[src/rtl/snn_apb_csr.sv]
// APB slave CSR block for the SNN core: control/threshold/leak registers,
// auto-incrementing indirect weight SRAM window, and core-done interrupt.
module snn_apb_csr #(
  parameter int          WAW    = 8,
  parameter int          WDW    = 8,
  parameter logic [31:0] ID_VAL = 32'h534E_4E01
) (
  input  logic           clk,
  input  logic           rst,
  input  logic           psel,
  input  logic           penable,
  input  logic           pwrite,
  input  logic [15:0]    paddr,
  input  logic [31:0]    pwdata,
  output logic [31:0]    prdata,
  output logic           pready,
  output logic           core_en,
  output logic           core_clr,
  output logic [15:0]    thresh,
  output logic [7:0]     leak,
  input  logic           core_busy,
  input  logic           core_done,
  output logic           wmem_we,
  output logic           wmem_re,
  output logic [WAW-1:0] wmem_addr,
  output logic [WDW-1:0] wmem_wdata,
  input  logic [WDW-1:0] wmem_rdata,
  output logic           irq
);

  typedef enum logic {IDLE, RDWAIT} state_t;

  localparam logic [2:0] A_CTRL     = 3'd0;
  localparam logic [2:0] A_STATUS   = 3'd1;
  localparam logic [2:0] A_THRESH   = 3'd2;
  localparam logic [2:0] A_LEAK     = 3'd3;
  localparam logic [2:0] A_WADDR    = 3'd4;
  localparam logic [2:0] A_WDATA    = 3'd5;
  localparam logic [2:0] A_IRQ_STAT = 3'd6;
  localparam logic [2:0] A_ID       = 3'd7;

  state_t         state, state_nx;
  logic           irq_en;
  logic           irq_stat;
  logic [WAW-1:0] waddr;
  logic [2:0]     idx;
  logic           access;
  logic           commit, wr_commit, rd_commit;
  logic           win_hit;
  logic [31:0]    rd_word;
  logic [31:0]    waddr_ext;
  logic [31:0]    wdata_ext;
  logic           unused_ok;

  assign idx       = paddr[4:2];
  assign access    = psel & penable;
  // Reset forces pready high, so commit must also be gated to abort any access.
  assign commit    = access & pready & ~rst;
  assign wr_commit = commit & pwrite;
  assign rd_commit = commit & ~pwrite;
  assign win_hit   = (idx == A_WDATA);
  assign unused_ok = ^{paddr, pwdata};

  always_comb begin
    state_nx = state;
    pready   = 1'b1;
    wmem_re  = 1'b0;
    case (state)
      IDLE: begin
        if (access && !pwrite && win_hit) begin
          pready   = 1'b0;
          wmem_re  = 1'b1;
          state_nx = RDWAIT;
        end
      end
      RDWAIT: state_nx = IDLE;
      default: state_nx = IDLE;
    endcase
    if (rst) begin
      pready  = 1'b1;
      wmem_re = 1'b0;
    end
  end

  always_comb begin
    waddr_ext = '0;
    waddr_ext[WAW-1:0] = waddr;
    wdata_ext = '0;
    wdata_ext[WDW-1:0] = wmem_rdata;
    rd_word = '0;
    case (idx)
      A_CTRL:     rd_word = {29'd0, irq_en, 1'b0, core_en};
      A_STATUS:   rd_word = {31'd0, core_busy};
      A_THRESH:   rd_word = {16'd0, thresh};
      A_LEAK:     rd_word = {24'd0, leak};
      A_WADDR:    rd_word = waddr_ext;
      A_WDATA:    rd_word = wdata_ext;
      A_IRQ_STAT: rd_word = {31'd0, irq_stat};
      A_ID:       rd_word = ID_VAL;
      default:    rd_word = '0;
    endcase
    prdata = rd_commit ? rd_word : '0;
  end

  assign wmem_we    = wr_commit & win_hit;
  assign wmem_addr  = waddr;
  assign wmem_wdata = pwdata[WDW-1:0];
  assign irq        = irq_stat & irq_en;

  always_ff @(posedge clk) begin
    if (rst) begin
      state    <= IDLE;
      core_en  <= 1'b0;
      irq_en   <= 1'b0;
      core_clr <= 1'b0;
      thresh   <= '0;
      leak     <= '0;
      waddr    <= '0;
      irq_stat <= 1'b0;
    end else begin
      state    <= state_nx;
      core_clr <= wr_commit && (idx == A_CTRL) && pwdata[1];
      if (wr_commit) begin
        case (idx)
          A_CTRL: begin
            core_en <= pwdata[0];
            irq_en  <= pwdata[2];
          end
          A_THRESH: thresh <= pwdata[15:0];
          A_LEAK:   leak   <= pwdata[7:0];
          default: ;
        endcase
      end
      if (wr_commit && idx == A_WADDR)
        waddr <= pwdata[WAW-1:0];
      else if (commit && win_hit)
        waddr <= waddr + 1'b1;
      // A done pulse in the same cycle as a clearing write keeps the bit set.
      if (core_done)
        irq_stat <= 1'b1;
      else if (wr_commit && idx == A_IRQ_STAT && pwdata[0])
        irq_stat <= 1'b0;
    end
  end

endmodule

[config.mk]
export PLATFORM = ihp-sg13g2
export DESIGN_NAME = snn_apb_csr
export DESIGN_NICKNAME = d
export VERILOG_FILES = /design/src/rtl/snn_apb_csr.sv
export SDC_FILE = /design/constraint.sdc
export NUM_CORES = 1
export LEC_CHECK = 0
export BUFFER_PORTS_ARGS = -buffer_cell sg13g2_buf_2
export CAP_MARGIN = 20
export CORE_UTILIZATION = 42
export DETAILED_ROUTE_END_ITERATION = 10
export PLACE_DENSITY = 0.76
export SLEW_MARGIN = 15
export SYNTH_ARGS = -nofsm -noshare
export SYNTH_HDL_FRONTEND = slang
export SYNTH_SLANG_ARGS = --single-unit
[constraint.sdc]
create_clock -name clk -period 1.2 [get_ports clk]
set_clock_uncertainty 0.15 [all_clocks]
set_input_delay 0.18 -clock clk [delete_from_list [all_inputs] [get_ports clk]]
set_output_delay 0.18 -clock clk [all_outputs]
set_load 0.005 [all_outputs]
==> impl_metrics.ini, run 1 <==
[outcome]
status = finished, violations left
failed_checks = setup timing

[cts]
path_clk_slew_ns = 0.05
cts.sink_count = 37
h-tree-depth = 3
cts_made_buffers = 9
clkLatencyLatePin_ns = 0.23
cts-root-buf = buf_4
cts_tree = built
clockBufferDepth = 2

[die]
dieArea_sq_um = 17700
taps = 0
initial_core_util_pct = 43.8
die_w_um = 133
die_height_um = 133
core_area_sq_um = 9250
num_io_pins = 141
rows = 25

[global_route]
antenna_found_initial = 0
grt-busiest-layer = Metal2
grt_pass1_wl_um = 18000
grt_usage_pct = 9.22
grt_max_degree = 9
grt_util_metal4_pct = 0
grt_use_metal3_pct = 13.5
grt-ovfl-total = 0
first_global_vias = 2639
grt_util_metal2_pct = 24.8

[power]
power.share.sequential_pct = 65.8
comb_power_share_pct = 11.6
power.density_nw_per_um2 = 387
netSwitchingPower_uw = 432
pwr-share-clk_pct = 22.6
swShare_pct = 16.9
ir_drop_mv = 3.81
p_int_uw = 2120
p_leak_uw = 0.222

[synthesis]
yosysWarnings = 1
synth_top_cell_by_area = dfrbpq_1
synthCells = 282
netlist.area_leader.share_pct = 44.7
synth_flop_cell = dfrbpq_1
ys_seq_area_share_pct = 44.7
syn_avg_cell_area_sq_um = 14.4
synth_seq_cells = 37
synth_cell_type_count = 31
synthTopCellsByArea = dfrbpq_1 (45%), nand2_1 (11%), a21oi_1 (9.6%)
syn-cell-area_sq_um = 4050

[worst_setup_path]
cp_max_fo = 2
criticalPathCategory = reg2out
critPathSlowestCell = dfrbpq_2
crit_arrival_ns = 0.95
timing.critical_path.from = wmem_addr[2]$_SDFFE_PP0P_
cp.required_ns = 0.87
crit_path_cell_trace = mux2_1 -> a221oi_1 -> a21oi_1 -> and2_1 -> buf_2
r2r_start = wmem_addr[2]$_SDFFE_PP0P_
critPathTopFamily = compound AO/OA/AOI/OAI gates
start_kind = flop
path_buf_inv = 1
slowest_delay_ns = 0.19
setup.worst_path.end_class = primary output

[layout]
fin_cells = 487
antennaDiodeCount = 0
fin_nets = 549
drive_gt1_share_pct = 41.5
layout_common_cells = buf_2 (112), nand2_1 (44), buf_1 (42), tiehi (37), dfrbpq_1 (31)
final_common_cell = buf_2
num-fill-cells = 427
area_growth_pct = 62.4

[timing]
hold_viol_final = 0
fanout_violations = 0
period_share_pct = 106
fin_crit_ns = 1.28
setup_viol = 19
fmax_ghz = 0.784
slew-limit-headroom_pct = 90.2
slew_viol_final = 0
rsz0062_at_grt = true
tightest_slew_ns = 0.245
fin_ws_ns = -0.0762

[detailed_routing]
vias = 2629
first_iter_violations = 220
routed_via_density = 5.40
drtAntennaViolNets = 0
dr.pass1.iters = 4
wirelength_um = 12200
drc = 0
wl_per_cell_um = 25.1

[placement]
hpwl_um = 9070
gp_congestion = 0.561
io_buffers = 103
dpl.cell_count = 443
detailedPlace.worstSlack_ns = -0.121

[hold_path]
hold_path_class = in2reg
hp-start = pwdata[7]

[job]
drv_cap = 0
## per-stage QoR
| stage | utilization [%] | instance area (sq um) | total power (uW) | TNS, ns | hold WS (ns) |
|---|---|---|---|---|---|
| 2_1_floorplan | - | 4410 | 1800 | -0.330 | 0.120 |
| 3_3_place_gp | 60.6 | 5600 | 1900 | -3.33 | 0.147 |
| 3_5_place_dp | 60.6 | 5600 | 1910 | -3.96 | 0.155 |
| 4_1_cts | 66.4 | 6140 | 2520 | -0.247 | 0.0135 |
| 5_1_grt | 71.1 | 6580 | 2640 | -2.64 | 0.00633 |
| 6_report | 71.1 | 6580 | 2550 | -0.511 | 0.0128 |
## worst paths after layout
kind / endpoint / slack [ns] / cells past startpoint
max: prdata[2] / -0.08 / 5
min: thresh[7]$_SDFFE_PP0P_ / 0.01 / 3
max reg2reg: wmem_addr[7]$_SDFFE_PP0P_ / 0.07 / 7
min reg2reg: thresh[3]$_SDFFE_PP0P_ / 0.17 / 2
## kinds of logic (layout without fill, tap and decap cells)
family          count (synthesis)  in the layout  synth area share, %
flops                          37             37                 44.7
mux                             8              8                 4.08
other cells                     2             45                0.358
buf+inv                        48            210                 9.09
xor+xnor                        2              2                0.717
simple gates                  117            117                 24.2
compound gates                 68             68                 16.8
## synthesized netlist by cell type (2+ instances only)
master	n
nor3_1	2
nand4_1	5
nand2b_1	3
inv_1	7
dfrbpq_1	37
nand3b_1	4
nor2_2	2
nand3_1	2
nand2_1	61
o21ai_1	5
nor2b_1	4
and3_1	2
buf_1	37
a22oi_1	12
mux2_1	7
buf_4	2
a221oi_1	7
and2_1	19
a21oi_1	43
nor2_1	10
## state kept, by name, indices dropped and copies added, names as in the netlist
| name | flops |
|---|---|
| thresh | 16 |
| irq_stat | 1 |
| leak | 8 |
| state | 1 |
| wmem_addr | 8 |
| core_clr | 1 |
| irq_en | 1 |
| core_en | 1 |
## worst reg2reg max path: stages (launching register included)
cell      delay [ns]
dfrbpq_2        0.19
buf_1           0.07
nand4_1         0.08
buf_2           0.11
nor2_2          0.07
nand4_1         0.11
xor2_1          0.13
a21oi_1         0.08
## power by group through the flow
stage / clock (uW) / combinational (uW) / sequential (uW)
floorplan: 0 / 104 / 1700
global placement: 0 / 207 / 1700
detailed placement: 0 / 211 / 1700
CTS: 588 / 253 / 1680
global route: 644 / 320 / 1680
finish: 576 / 295 / 1680
## per-layer routing
layer	vias to the layer above	routed length (um)
Metal5	-	0
Metal3	99	5100
Metal2	1197	6510
Metal4	0	620
Metal1	1333	-
## cell type report
type	instances	area (sq um)	area share [%]
Clock buffer	9	131	1.99
Clock inverter	3	16.3	0.248
Inverter	7	39.9	0.607
Multi-Input combinational cell	195	2080	31.6
Sequential cell	37	1820	27.7
Tie cell	45	327	4.96
Timing Repair Buffer	191	2160	32.9
## what timing repair did
| item | 4_1_cts | 5_1_grt |
|---|---|---|
| hold buffers | 14 | 0 |
| pin swaps | 8 | 42 |
| endpoints found under the setup margin | 26 | 53 |
| hold endpoints to repair | 16 | 0 |
| setup buffers | 10 | 10 |
| gates resized for setup | 16 | 63 |
No activity file was read; power rests on OpenSTA's default activity.
==> inputs of run 2 (changes only) <==
--- a/config.mk
+++ b/config.mk
@@ -10,6 +10,7 @@
 export CORE_UTILIZATION = 42
 export DETAILED_ROUTE_END_ITERATION = 10
 export PLACE_DENSITY = 0.76
+export RECOVER_POWER = 50
 export SLEW_MARGIN = 15
 export SYNTH_ARGS = -nofsm -noshare
 export SYNTH_HDL_FRONTEND = slang
==> run 2 against run 1 <==
  * Sequential cell count is the same
  * Critical path depth increased by 4
  * Total power shrank 0.26%
  * Global-route usage unchanged
  * Maximum frequency up 0.88%
  * Clock power shrank 0.7%
  * Setup slack improved by 0.011 ns
  * Via count unchanged
  * Critical endpoint is now prdata[0]
  * Largest cell class unchanged
  * Critical path type is now in2out
  * The run still ends with setup timing unresolved
  * Non-clock buffer count is the same
  * First-iteration DRC count shrank 8.2%
  * Utilization is 0.59 points lower
==> impl_metrics.ini, run 2 (same netlist as run 1, synthesis figures left out) <==
[outcome]
status = finished, violations left
failed_checks = setup timing

[worst_setup_path]
start_kind = input port
crit_arrival_ns = 0.94
r2r_start = wmem_addr[2]$_SDFFE_PP0P_
criticalPathCategory = in2out
cp.required_ns = 0.87
setup.worst_path.end_class = primary output
cp_max_fo = 7
timing.critical_path.from = paddr[4]

[hold_path]
hp-start = pwdata[7]
hold_path_class = in2reg

[layout]
final_common_cell = buf_2
antennaDiodeCount = 0
layout_common_cells = buf_2 (85), buf_1 (69), nand2_1 (44), tiehi (37), dfrbpq_1 (32)
stdcell_area_sq_um = 6530
fin_nets = 549
regMostFlops = thresh
drive_gt1_share_pct = 35.5
fin_cells = 487
largest_reg_flops = 16
area_growth_pct = 61.1

[die]
core_area_sq_um = 9250
taps = 0
rows = 25
die_height_um = 133
num_io_pins = 141
die_w_um = 133
initial_core_util_pct = 43.8
dieArea_sq_um = 17700

[detailed_routing]
drc = 0
metal2_length_um = 6590
routed_via_density = 5.40
dr.pass1.iters = 4
wirelength_um = 12200
drtAntennaViolNets = 0
dr_wl_metal4_um = 547
wl_metal3_um = 5080
first_iter_violations = 202
vias = 2629
wl_per_cell_um = 25.1

[timing]
slew_viol_final = 0
fmax_ghz = 0.790
tightest_slew_ns = 0.254
fin_ws_ns = -0.0651
fanout_violations = 0
slew-limit-headroom_pct = 89.9
rsz0062_at_grt = true
hold_viol_final = 0
tns_ns = -0.484
fin_hold_ws_ns = 0.0143
setup_viol = 22
fin_crit_ns = 1.27
period_share_pct = 105

[global_route]
first_global_vias = 2639
grt-ovfl-total = 0
grt_max_degree = 9
antenna_found_initial = 0
grt_pass1_wl_um = 18000
grt_usage_pct = 9.22

[cts]
h-tree-depth = 3
cts_tree = built
clkLatencyLatePin_ns = 0.23
cts-root-buf = buf_4
path_clk_slew_ns = 0.04
cts.sink_count = 37
clockBufferDepth = 2
cts_made_buffers = 9

[job]
drv_cap = 0

[placement]
dpl.cell_count = 443
hpwl_um = 9070
io_buffers = 103
gp_congestion = 0.561
place_area_sq_um = 5600

[power]
finalPower_uw = 2540
ir_drop_mv = 3.91
p_leak_uw = 0.221
power.density_nw_per_um2 = 390
run 2: cell type report:
type,count,area (sq um)
repair buffers,191,2120
flip-flops and latches,37,1820
fillers,446,2730
tie cells,45,327
clock inverters,3,16.3
clock buffers,9,131
inverters,7,39.9
multi-input cells,195,2080
run 2: worst paths after layout:
kind	endpoint	slack, ns	cells after the start
max	prdata[0]	-0.07	9
max reg2reg	wmem_addr[7]$_SDFFE_PP0P_	0.07	7
min	thresh[7]$_SDFFE_PP0P_	0.01	3
min reg2reg	thresh[3]$_SDFFE_PP0P_	0.17	2
run 2: metrics by stage:
| step | worst slack (ns) | util [%] |
|---|---|---|
| after floorplan | -0.0573 | - |
| after global placement | -0.0979 | 60.6 |
| after detailed placement | -0.121 | 60.6 |
| after CTS | -0.0850 | 66.4 |
| after global routing | -0.147 | 70.5 |
| final | -0.0651 | 70.5 |
run 2: what timing repair did:
item                       CTS  global route
resized for setup           16            63
hold endpoints to repair    16             0
hold buffers                14             0
pin swaps                    8            42
setup endpoints to repair   26            53
gates cloned                 0             0
setup buffers               10            10
run 2: per-layer routing:
metal	track usage (%)	share of wire, %	vias up
Metal4	0	4.5	0
Metal3	13.5	42	95
Metal2	24.8	54	1201
Metal1	-	-	1333
Metal5	0	0	-
run 2: worst max-delay path: stages:
cell,delay [ns]
buf_16,0.06
buf_16,0.07
nor2_2,0.09
buf_8,0.11
buf_1,0.07
a22oi_1,0.07
mux2_1,0.13
and2_1,0.08
buf_2,0.08
run 2: power by group:
group	internal [uW]	switching, uW
registers	1670	3.32
logic	158	135
clock network	282	289
